--- src/rtl/reaction_timer_pkg.sv ---
// Shared definitions for the reaction-time game consumer: state encoding,
// bus widths and default timing limits.
package reaction_timer_pkg;

    localparam int RAND_W           = 12;
    localparam int RESULT_W         = 14;
    localparam int MIN_DELAY_MS_DEF = 500;
    localparam int MAX_REACT_MS_DEF = 9999;

    typedef enum logic [2:0] {
        IDLE  = 3'd0,
        FETCH = 3'd1,
        DELAY = 3'd2,
        GO    = 3'd3,
        DONE  = 3'd4
    } state_t;

endpackage

--- src/rtl/ms_tick_gen.sv ---
// Millisecond strobe: one-cycle tick every CLK_HZ/1000 cycles, restarting
// from zero whenever clear is high.
module ms_tick_gen #(
    parameter int CLK_HZ = 50_000_000
) (
    input  logic clk,
    input  logic rst,
    input  logic clear,
    output logic tick
);

    localparam int DIV = (CLK_HZ / 1000 < 1) ? 1 : CLK_HZ / 1000;
    localparam int CW  = (DIV > 1) ? $clog2(DIV) : 1;
    localparam logic [CW-1:0] LAST = CW'(DIV - 1);

    logic [CW-1:0] cnt;

    always_ff @(posedge clk or posedge rst) begin
        if (rst) begin
            cnt <= '0;
        end else if (clear || cnt == LAST) begin
            cnt <= '0;
        end else begin
            cnt <= cnt + CW'(1);
        end
    end

    // Decoded from the counter alone so the FSM may use it to compute clear.
    assign tick = (cnt == LAST);

endmodule

--- src/rtl/reaction_timer.sv ---
// Reaction-time game round controller: fetches a random delay, counts it out,
// lights GO and measures the player's reaction in milliseconds.
module reaction_timer
    import reaction_timer_pkg::*;
#(
    parameter int CLK_HZ       = 50_000_000,
    parameter int MIN_DELAY_MS = MIN_DELAY_MS_DEF,
    parameter int MAX_REACT_MS = MAX_REACT_MS_DEF
) (
    input  logic        clk,
    input  logic        rst,
    input  logic        start,
    input  logic        react,
    input  logic [11:0] rand_value,
    input  logic        rand_valid,
    output logic        rand_req,
    output logic        led_go,
    output logic        busy,
    output logic [13:0] result_ms,
    output logic        result_valid,
    output logic        false_start,
    output logic        timeout
);

    localparam logic [RAND_W-1:0]   MIN_VAL = RAND_W'(MIN_DELAY_MS);
    localparam logic [RESULT_W-1:0] MAX_VAL = RESULT_W'(MAX_REACT_MS);

    state_t              state, state_next;
    logic [RAND_W-1:0]   delay_cnt, delay_cnt_next;
    logic [RESULT_W-1:0] react_cnt, react_cnt_next;
    logic                tick, tick_clear;
    logic                res_load;
    logic [RESULT_W-1:0] res_ms_next;
    logic                res_fs_next, res_to_next;

    ms_tick_gen #(.CLK_HZ(CLK_HZ)) u_tick (
        .clk   (clk),
        .rst   (rst),
        .clear (tick_clear),
        .tick  (tick)
    );

    always_comb begin
        state_next     = state;
        delay_cnt_next = delay_cnt;
        react_cnt_next = react_cnt;
        res_load       = 1'b0;
        res_ms_next    = '0;
        res_fs_next    = 1'b0;
        res_to_next    = 1'b0;

        case (state)
            IDLE: begin
                if (start) state_next = FETCH;
            end
            FETCH: begin
                if (rand_valid && rand_value >= MIN_VAL) begin
                    delay_cnt_next = rand_value;
                    state_next     = DELAY;
                end
            end
            DELAY: begin
                // A react on the very last delay cycle is still a false start.
                if (react) begin
                    res_load    = 1'b1;
                    res_fs_next = 1'b1;
                    state_next  = DONE;
                end else if (tick) begin
                    if (delay_cnt <= RAND_W'(1)) begin
                        delay_cnt_next = '0;
                        react_cnt_next = '0;
                        state_next     = GO;
                    end else begin
                        delay_cnt_next = delay_cnt - RAND_W'(1);
                    end
                end
            end
            GO: begin
                // react is checked first so it wins over a simultaneous timeout.
                if (react) begin
                    res_load    = 1'b1;
                    res_ms_next = react_cnt;
                    state_next  = DONE;
                end else if (react_cnt >= MAX_VAL) begin
                    res_load    = 1'b1;
                    res_ms_next = MAX_VAL;
                    res_to_next = 1'b1;
                    state_next  = DONE;
                end else if (tick) begin
                    react_cnt_next = react_cnt + RESULT_W'(1);
                end
            end
            DONE: begin
                if (start) state_next = FETCH;
            end
            default: state_next = IDLE;
        endcase

        // Tick phase runs only inside DELAY/GO and restarts on entry to each.
        tick_clear = (state_next != state) || !(state == DELAY || state == GO);
    end

    always_ff @(posedge clk or posedge rst) begin
        if (rst) begin
            state        <= IDLE;
            delay_cnt    <= '0;
            react_cnt    <= '0;
            rand_req     <= 1'b0;
            led_go       <= 1'b0;
            busy         <= 1'b0;
            result_valid <= 1'b0;
            result_ms    <= '0;
            false_start  <= 1'b0;
            timeout      <= 1'b0;
        end else begin
            state        <= state_next;
            delay_cnt    <= delay_cnt_next;
            react_cnt    <= react_cnt_next;
            rand_req     <= (state_next == FETCH);
            led_go       <= (state_next == GO);
            busy         <= !(state_next == IDLE || state_next == DONE);
            result_valid <= res_load;
            if (res_load) begin
                result_ms   <= res_ms_next;
                false_start <= res_fs_next;
                timeout     <= res_to_next;
            end
        end
    end

endmodule

--- config.mk ---
export PLATFORM = asap7
export DESIGN_NAME = reaction_timer
export DESIGN_NICKNAME = d
export VERILOG_FILES = /design/src/rtl/reaction_timer_pkg.sv /design/src/rtl/ms_tick_gen.sv /design/src/rtl/reaction_timer.sv
export SDC_FILE = /design/constraint.sdc
export NUM_CORES = 1
export LEC_CHECK = 0
export BUFFER_PORTS_ARGS = -buffer_cell BUFx2_ASAP7_75t_R
export CAP_MARGIN = 40
export CORE_UTILIZATION = 65
export CORNER = WC
export CTS_CLUSTER_DIAMETER = 8
export CTS_CLUSTER_SIZE = 10
export DETAILED_ROUTE_END_ITERATION = 6
export GPL_ROUTABILITY_DRIVEN = 0
export MAX_ROUTING_LAYER = M5
export PLACE_DENSITY_LB_ADDON = 0.3
export SYNTH_ARGS = -nofsm -noshare
export SYNTH_HDL_FRONTEND = slang
export SYNTH_HIERARCHICAL = 1
export SYNTH_MINIMUM_KEEP_SIZE = 0
export SYNTH_SLANG_ARGS = --single-unit
--- constraint.sdc ---
# times in ps, capacitances in fF
create_clock -name clk -period 1290 [get_ports clk]
set_clock_uncertainty 5 [all_clocks]
set_input_delay 64.5 -clock clk [delete_from_list [all_inputs] [get_ports clk]]
set_output_delay 64.5 -clock clk [all_outputs]
set_load 10 [all_outputs]
==> results of run 1 <==
sequential cells by signal (all words and copies together) (netlist names):
register      cells
state             3
false_start       1
timeout           1
result_valid      1
delay_cnt        12
busy              1
led_go            1
react_cnt        14
rand_req          1
u_tick/cnt       16
result_ms        14
area by class of cell:
| type | count | area (sq um) |
|---|---|---|
| flip-flops and latches | 65 | 24.6 |
| multi-input cells | 221 | 24.8 |
| repair buffers | 47 | 3.43 |
| clock buffers | 10 | 0.831 |
| clock inverters | 6 | 0.510 |
| tie cells | 65 | 2.84 |
| inverters | 56 | 2.51 |
| fillers | 389 | 19.8 |
| well taps | 66 | 1.92 |
through the flow:
step	setup slack, ps	cells	cell area (sq um)	hold WS [ps]
final	645	536	61.5	9.69
after global routing	629	536	61.5	0.928
after CTS	647	534	61.4	2.34
after detailed placement	653	510	59.5	78.9
after global placement	665	510	59.5	76.1
after floorplan	670	435	57.4	65.9
logic make-up (layout without fill, tap and decap cells):
logic type | count (synthesis) | in the layout | share of synthesized area (%)
and+or+nand+nor | 109 | 109 | 19.4
AOI/OAI and AO/OA | 108 | 108 | 24.9
buffers and inverters | 84 | 119 | 9.31
DFF | 65 | 65 | 45.1
xor gates and xnor gates | 4 | 4 | 1.17
other | 2 | 65 | 0.160
path summary, 6_finish.rpt:
path	slack, ps	cells past startpoint	end	start
max	645	8	react_cnt[12]	u_tick/cnt[0]
min	10	4	delay_cnt[3]	rand_value[3]
max reg2reg	645	8	react_cnt[12]	u_tick/cnt[0]
min reg2reg	78	1	delay_cnt[6]	delay_cnt[6]
max in group asynchronous	1086	4	react_cnt[7]	rst
min in group asynchronous	12	3	state[0]	rst
layout by cell type, fill, tap and decap left out, types with 4 or more instances in the layout:
| master | count |
|---|---|
| OAI21x1 | 14 |
| OR3x1 | 13 |
| OR4x1 | 11 |
| AND2x2 | 18 |
| OR2x2 | 5 |
| OA211x2 | 10 |
| NAND2x1 | 13 |
| AOI22x1 | 6 |
| AND3x1 | 18 |
| OR4x2 | 5 |
| AOI21x1 | 4 |
| DFFASRHQNx1 | 65 |
| OA21x2 | 17 |
| INVx1 | 54 |
| AND5x1 | 5 |
| TIEHIx1 | 65 |
| AO22x1 | 4 |
| AND4x1 | 8 |
| BUFx2 | 56 |
| AO221x1 | 10 |
| AO21x1 | 15 |
| AOI211x1 | 4 |
| OAI22x1 | 9 |
| AO32x1 | 9 |
where the power goes:
| group | internal, uW | switching (uW) | leakage (uW) | total [uW] |
|---|---|---|---|---|
| Clock | 9.44 | 18.2 | 0.0199 | 27.6 |
| Combinational | 25.0 | 47.9 | 0.427 | 73.3 |
| Sequential | 50.7 | 9.19 | 0.136 | 60.0 |
| Total | 85.2 | 75.2 | 0.583 | 161 |
routing by layer:
metal	wire, microns	global-route usage, %	share of wire [%]
M2	332	23.3	33
M3	530	21.8	53
M4	109	2.37	11
M5	37	3.44	3.7
M6	0	-	0
M7	0	-	0
critical path, cell delays in order, from the launching register on:
cell and delay, ps:
DFFASRHQNx1 131, OR4x2 91, OR5x1 91, NOR3x1 39, INVx1 19, OR4x1 91
AO21x1 61, OR5x1 73, NAND2x1 19
what timing repair did:
item                      4_1_cts  5_1_grt
resized for setup               0        0
hold endpoints to repair       26        1
hold buffers                    8        2
==> metrics.yaml, run 1 <==
outcome:
  status: "finished, final reports clean"
clocking:
  clockBufferDepth: 2
  numCtsBuffers: 9
  cts_tree: "done"
  cts.sinks: 65
  cts_root_buffer: "BUFx2"
  clk_latency_ps: 100
  cts_setup_buffers: 0
  clkTransAtPathRegs_ps: 53
  htree_levels: 3
power_and_ir_drop:
  ir_worst_vdd_uv: 907
  p_leak_uw: 0.583
  design_power_total_uw: 161
  pwr_density_cell_nw_per_um2: 2620
timing:
  drv_slew: 0
  setup_violations: 0
  rsz0062_at_grt: "false"
  setup_tns_ps: 0
  layout_worst_path_cycle_share_pct: 50.0
  hold_viol: 0
  max_freq_ghz: 1.55
  timing.final.crit_period_ps: 645
  worst_slew_pin_slew_ps: 215
  max_slew_margin_pct: 32.7
run:
  cap_violations: 0
logic_synthesis:
  synth_top_area_cell: "DFFASRHQNx1"
  synthArstFlopShare_pct: 100
  synth_cell_types: 41
  yosys_most_used_dff: "DFFASRHQNx1"
  synthMostInstantiatedCell: "DFFASRHQNx1"
  synth_top_area_share_pct: 45.1
  synth_cells: 372
  synth-seq-cells: 65
  syn_area_sq_um: 54.7
  ys_top_cells_by_count: "DFFASRHQNx1 (65), INVx1 (55), AND2x2 (18), AND3x1 (18), BUFx2 (18)"
  synth_area_leaders: "DFFASRHQNx1 (45%), INVx1 (4.4%), OA21x2 (3.2%)"
  synth.avg_cell_area_sq_um: 0.147
  synth-seq-area-share_pct: 45.1
  yosys_warnings: 33
global_routing:
  grt_max_degree: 31
  grt_overflow: 0
  grt_pass1_wl_microns: 1670
  grt_pass1_vias: 3614
  grt_use_total_pct: 13.6
critical_path:
  cp.required_ps: 1359
  path_max_fanout: 6
  critical_path_class: "reg -> reg"
  cp-start-kind: "flop"
  crit_arrival_ps: 714
  cp-end-kind: "flop"
die:
  placeableCoreArea_sq_um: 81.3
  rows: 33
  initial_core_util_pct: 67.2
  fp.dieH_microns: 11.2
  dieArea_sq_um: 125
  die_x_microns: 11.2
  io_pins: 37
drt:
  vias: 3929
  routed_wl_microns: 1010
  first_iter_violations: 159
  vias_per_cell: 7.33
  wl_per_cell_microns: 1.88
  drc: 0
  dr.pass1.iters: 4
  postRouteAntennaNets: 0
hold_path:
  hp-class: "in -> reg"
placed_design:
  hpwl_microns: 736
  io_buffers: 36
layout:
  nets: 482
  area_growth_pct: 12.6
  n_antenna_cell: 0
  fin_util_pct: 75.7
  layout-drive-gt1-share_pct: 28.9
Power figures use the tool's default switching activity.
==> run 2, diff against run 1 <==
Settings changed: CORE_UTILIZATION 65 to 60.
Clock period 1290 ps to 670 ps, I/O delays scaled along.
==> run 2 against run 1 <==
  * Sequential share of layout area down 1.2 points
  * Worst hold slack worse by 6.5 ps
  * Core utilization is 5.1 points lower
  * Largest cell class unchanged
  * Final cell count is 5.0% higher
  * Flip-flop and latch count is the same
  * Largest power group unchanged
  * Wire length is 1.5% higher
  * Highest routed layer unchanged
  * Power rose by 94%
  * Global-route usage shrank 1.3 points
  * Sequential power increased by 92%
==> metrics.yaml, run 2 (synthesized netlist as in run 1, its figures left out) <==
drt:
  postRouteAntennaNets: 0  # unchanged
  wl_per_cell_microns: 1.82  # was 1.88 microns
  dr.pass1.iters: 3  # was 4
  drc: 0  # unchanged
  wl_m2_microns: 361  # was 332 microns
  wl_m4_microns: 99  # was 109 microns
  first_iter_violations: 127  # was 159
  vias: 4037  # was 3929
  wl_m3_microns: 541  # was 530 microns
  routed_wl_microns: 1020  # was 1010 microns
  vias_per_cell: 7.17  # was 7.33
clocking:
  clk_latency_ps: 95  # was 100 ps
  cts_setup_buffers: 0  # unchanged
  cts.sinks: 65  # unchanged
  cts_resized: 0  # unchanged
  htree_levels: 3  # unchanged
  cts_root_buffer: "BUFx2"  # unchanged
  clkTransAtPathRegs_ps: 52  # was 53 ps
  clockBufferDepth: 2  # unchanged
  numCtsBuffers: 9  # unchanged
  cts_tree: "done"  # unchanged
critical_path:
  r2r_cells: 8  # unchanged
  crit_chain: "OR4x2, OR5x1, NOR3x1, INVx1, OR4x1, AO21x1, OR5x1, NAND2x1"  # unchanged
  slowest_stage: "DFFASRHQNx1"  # unchanged
  critPathBufInv: 1  # unchanged
  path_delay_family: "simple AND/OR/NAND/NOR gates"  # unchanged
  crit_start: "u_tick/cnt[2]"  # was u_tick/cnt[0]
  worstReg2RegEnd: "react_cnt[12]"  # unchanged
  cp-start-kind: "flop"  # unchanged
  crit_top_cell: "OR5x1"  # unchanged
  path_max_fanout: 6  # unchanged
  r2r_start: "u_tick/cnt[2]"  # was u_tick/cnt[0]
  crit_path_max_incr_delay_ps: 120  # was 131 ps
  crit_arrival_ps: 697  # was 714 ps
  cp.required_ps: 732  # was 1359 ps
  critical_path_class: "reg -> reg"  # unchanged
  cp-end-kind: "flop"  # unchanged
  rrSetupSlack_ps: 35  # was 645 ps
global_routing:
  grt_pass1_vias: 3703  # was 3614
  grt_pass1_wl_microns: 1680  # was 1670 microns
  grt_max_degree: 32  # was 31
  grt_overflow: 0  # unchanged
  grt_use_total_pct: 12.3  # was 13.6%
power_and_ir_drop:
  pwr_density_cell_nw_per_um2: 4940  # was 2620 nW/um^2
  ir_worst_vdd_uv: 2030  # was 907 uV
  p_leak_uw: 0.609  # was 0.583 uW
timing:
  setup_tns_ps: 0  # unchanged
  timing.final.crit_period_ps: 635  # was 645 ps
  drv_slew: 0  # unchanged
  setup_violations: 0  # unchanged
  hold_viol: 0  # unchanged
  worst_slew_pin_slew_ps: 203  # was 215 ps
  rsz0062_at_grt: "false"  # unchanged
  max_freq_ghz: 1.58  # was 1.55 GHz
  layout_worst_path_cycle_share_pct: 94.7  # was 50.0%
  max_slew_margin_pct: 36.5  # was 32.7%
layout:
  final_common_cell: "BUFx2"
  layout_common_cells: "BUFx2 (80), DFFASRHQNx1 (65), TIEHIx1 (65), INVx1 (54)"  # was DFFASRHQNx1 (65), TIEHIx1 (65), BUFx2 (56), INVx1 (54)
  largest_reg_flops: 16  # unchanged
  top_regs: "u_tick/cnt x16, react_cnt x14, result_ms x14"  # unchanged
  area_growth_pct: 16.0  # was 12.6%
  layout-drive-gt1-share_pct: 32.3  # was 28.9%
  n_antenna_cell: 0  # unchanged
  stdcell_area_sq_um: 63.4  # was 61.5 sq um
  fillers: 433  # was 389
  top_register: "u_tick/cnt"  # unchanged
  nets: 505  # was 482
die:
  dieArea_sq_um: 133  # was 125 sq um
  fp.dieH_microns: 11.5  # was 11.2 microns
  placeableCoreArea_sq_um: 89.8  # was 81.3 sq um
  io_pins: 37  # unchanged
  rows: 35  # was 33
  initial_core_util_pct: 60.9  # was 67.2%
  die_x_microns: 11.5  # was 11.2 microns
placed_design:
  placed_area_sq_um: 60.1  # was 59.5 sq um
  io_buffers: 36  # unchanged
  hpwl_microns: 731  # was 736 microns
hold_path:
  hp-class: "in -> async"  # was in -> reg
run:
  cap_violations: 0  # unchanged
outcome:
  status: "finished, final reports clean"  # unchanged
-- run 2: changes by cell type in the layout (fill, tap and decap cells not counted), sizes merged --
cell  before  now
BUF       57   82
INV       62   60
-- run 2: through the flow --
step	power [uW]	hold WS, ps	setup slack (ps)	util [%]	std cells
4_1_cts	312	0.688	35.1	70.6	563
3_5_place_dp	257	67.0	45.7	66.9	521
6_report	313	3.20	35.2	70.6	563
2_1_floorplan	239	34.9	49.9	-	435
3_3_place_gp	255	66.0	54.7	66.9	521
5_1_grt	323	3.19	19.0	70.6	563
-- run 2: worst max-delay path by stage --
stage / slack [ps] / end / depth (start not counted)
6_report: 35 / react_cnt[12] / 8
5_1_grt: 19 / react_cnt[12] / 8
4_1_cts: 35 / react_cnt[12] / 8
3_5_place_dp: 46 / react_cnt[12] / 8
3_3_place_gp: 55 / react_cnt[12] / 8
2_1_floorplan: 50 / react_cnt[4] / 9
-- run 2: final cells by class --
type / count / area, sq um / share of cell area (%)
Clock buffer: 12 / 1.08 / 1.70
Clock inverter: 4 / 0.321 / 0.506
Inverter: 56 / 2.51 / 3.96
Multi-Input combinational cell: 221 / 24.8 / 39.2
Sequential cell: 65 / 24.6 / 38.9
Tap cell: 70 / 2.04 / 3.22
Tie cell: 65 / 2.84 / 4.49
Timing Repair Buffer: 70 / 5.10 / 8.05
-- run 2: worst reg2reg max path, delay by kind of cell (launching register included) --
| family | cells | stage delay (ps) |
|---|---|---|
| and+or+nand+nor | 6 | 402 |
| DFF | 1 | 120 |
| AOI/OAI and AO/OA | 1 | 62 |
| buffers and inverters | 1 | 20 |
-- run 2: power by group --
part	leakage (uW)	switching (uW)	internal [uW]
logic	0.452	93.2	49.8
registers	0.136	17.5	97.6
clock network	0.0210	32.4	21.8
total	0.609	143	169
-- run 2: layer usage --
layer,up-vias,track usage [%],share of wire [%]
M3,244,19.8,53
M1,1499,-,-
M2,2266,21.3,35
M6,0,-,0
M7,-,-,0
M4,28,2.62,9.7
M5,0,2.19,2.1
-- run 2: timing repair --
item | 4_1_cts | 5_1_grt
hold buffers | 26 | 0
setup endpoints to repair | 0 | 0
endpoints found under the hold margin | 65 | 0
==> run 3, diff against run 2 <==
Settings changed: CORE_UTILIZATION 60 to 65.
Clock period 670 ps to 780 ps, I/O delays scaled along.
==> run 3 against run 2 <==
  * Via count fell by 0.84%
  * Register-to-register slack improved by 97 ps
  * Wire length rose by 1.3%
  * Combinational power fell by 15%
  * Core utilization rose by 6.6 points
  * Setup slack improved by 97 ps
  * Sequential power fell by 14%
  * Global-route usage rose by 1.6 points
  * Critical path depth did not move
  * Final area fell by 0.97%
  * Die area fell by 6.4%
==> metrics.yaml, run 3 (synthesized netlist as in run 1, its figures left out) <==
clocking:
  clockBufferDepth: 2  # unchanged
  cts_resized: 0  # unchanged
  hold_buffers: 24  # was 26
  cts.sinks: 65  # unchanged
  htree_levels: 3  # unchanged
  clk_latency_ps: 96  # was 95 ps
  cts_root_buffer: "BUFx2"  # unchanged
  clkTransAtPathRegs_ps: 52  # about the same
  cts_tree: "done"  # unchanged
  numCtsBuffers: 9  # unchanged
  cts_setup_buffers: 0  # unchanged
die:
  fp.dieH_microns: 11.2  # was 11.5 microns
  rows: 33  # was 35
  placeableCoreArea_sq_um: 81.3  # was 89.8 sq um
  dieArea_sq_um: 125  # was 133 sq um
  die_x_microns: 11.2  # was 11.5 microns
  initial_core_util_pct: 67.2  # was 60.9%
  io_pins: 37  # unchanged
critical_path:
  path_delay_family: "simple AND/OR/NAND/NOR gates"  # unchanged
  cp.required_ps: 846  # was 732 ps
  crit_arrival_ps: 713  # was 697 ps
  crit_top_cell: "OR5x1"  # unchanged
  critical_path_class: "reg -> reg"  # unchanged
  cp-start-kind: "flop"  # unchanged
  r2r_cells: 8  # unchanged
  crit_path_max_incr_delay_ps: 132  # was 120 ps
  slowest_stage: "DFFASRHQNx1"  # unchanged
  rrSetupSlack_ps: 132  # was 35 ps
  cp-end-kind: "flop"  # unchanged
  path_max_fanout: 6  # unchanged
  cp.depth: 8  # unchanged
  critPathBufInv: 1  # unchanged
  crit_chain: "OR4x2, OR5x1, NOR3x1, INVx1, OR4x1, AO21x1, OR5x1, NAND2x1"  # unchanged
global_routing:
  grt_max_degree: 31  # was 32
  grt_use_total_pct: 13.9  # was 12.3%
  grt_overflow: 0  # unchanged
  grt_pass1_wl_microns: 1720  # was 1680 microns
  grt_pass1_vias: 3816  # was 3703
hold_path:
  hp-class: "in -> async"  # unchanged
timing:
  worst_slew_pin_slew_ps: 211  # was 203 ps
  rsz0062_at_grt: "false"  # unchanged
  setup_tns_ps: 0  # unchanged
  whs_ps: 9.24  # was 3.20 ps
  setup_violations: 0  # unchanged
  timing.final.crit_period_ps: 648  # was 635 ps
  layout_worst_path_cycle_share_pct: 83.1  # was 94.7%
  drv_slew: 0  # unchanged
  max_freq_ghz: 1.54  # was 1.58 GHz
  max_slew_margin_pct: 33.9  # was 36.5%
  hold_viol: 0  # unchanged
run:
  cap_violations: 0  # unchanged
layout:
  n_antenna_cell: 0  # unchanged
  final_common_cell: "BUFx2"  # unchanged
  area_growth_pct: 14.8  # was 16.0%
  nets: 496  # was 505
  layout-drive-gt1-share_pct: 31.0  # was 32.3%
  fillers: 371  # was 433
  seq_area_sq_um: 24.6  # unchanged
  multi_input_area_sq_um: 24.8  # unchanged
  layout_common_cells: "BUFx2 (71), DFFASRHQNx1 (65), TIEHIx1 (65), INVx1 (54)"  # was BUFx2 (80), DFFASRHQNx1 (65), TIEHIx1 (65), INVx1 (54)
  largest_reg_flops: 16  # unchanged
  top_register: "u_tick/cnt"  # unchanged
  fin_util_pct: 77.2  # was 70.6%
  top_regs: "u_tick/cnt x16, react_cnt x14, result_ms x14"  # unchanged
drt:
  wl_per_cell_microns: 1.89  # was 1.82 microns
  drc: 0  # unchanged
  vias_per_cell: 7.28  # was 7.17
  postRouteAntennaNets: 0  # unchanged
  vias: 4003  # was 4037
  first_iter_violations: 156  # was 127
  routed_wl_microns: 1040  # was 1020 microns
  dr.pass1.iters: 4  # was 3
placed_design:
  hpwl_microns: 730  # was 731 microns
  io_buffers: 36  # unchanged
power_and_ir_drop:
  design_power_total_uw: 273  # was 313 uW
  p_leak_uw: 0.601  # was 0.609 uW
  pwr_density_cell_nw_per_um2: 4340  # was 4940 nW/um^2
  ir_worst_vdd_uv: 1570  # was 2030 uV
outcome:
  status: "finished, final reports clean"  # unchanged
[run 3: changes by cell type in the layout (fill, tap and decap cells not counted)]
cell and change:
BUFx10 +2, INVx5 -1, INVx4 +2, BUFx2 -9
BUFx8 -1, INVx3 -2
[run 3: worst reg2reg max path, stage delays in order (launching register included)]
cell and delay (ps):
DFFASRHQNx1 132, OR4x2 91, OR5x1 91, NOR3x1 39, INVx1 19, OR4x1 91, AO21x1 63, OR5x1 74
NAND2x1 19
[run 3: layer usage]
metal | track usage (%) | vias up | routed length (microns)
M1 | - | 1481 | -
M2 | 23.1 | 2172 | 342
M3 | 22.9 | 304 | 546
M4 | 2.82 | 46 | 111
M5 | 2.97 | 0 | 36
M6 | - | 0 | 0
M7 | - | - | 0
[run 3: stage by stage]
stage                     cell area [sq um]  std cells  setup slack (ps)
final                                  62.8        550               132
after global routing                   62.8        550               115
after CTS                              62.8        550               135
after detailed placement               59.5        510               144
after global placement                 59.5        510               155
after floorplan                        57.4        435               160
[run 3: path summary, 6_finish.rpt]
check	start	endpoint
min in group clk	rand_valid	rand_req
max in group asynchronous	rst	react_cnt[10]
worst min register to register	result_ms[7]	result_ms[7]
worst max register to register	u_tick/cnt[0]	react_cnt[12]
worst min-delay path	rst	u_tick/cnt[11]
worst max-delay path	u_tick/cnt[0]	react_cnt[12]
[run 3: cell type report]
cell class                      count  share of cell area, %
Tie cell                           65                   4.53
Multi-Input combinational cell    221                   39.6
Sequential cell                    65                   39.3
Tap cell                           66                   3.07
Timing Repair Buffer               61                   7.08
Clock inverter                      3                  0.395
Inverter                           56                   4.00
Clock buffer                       13                   2.09
[run 3: report_power, final]
group	switching [uW]	internal [uW]	total [uW]
clock	28.1	23.3	51.4
sequential	15.2	83.9	99.2
combinational	79.5	42.1	122
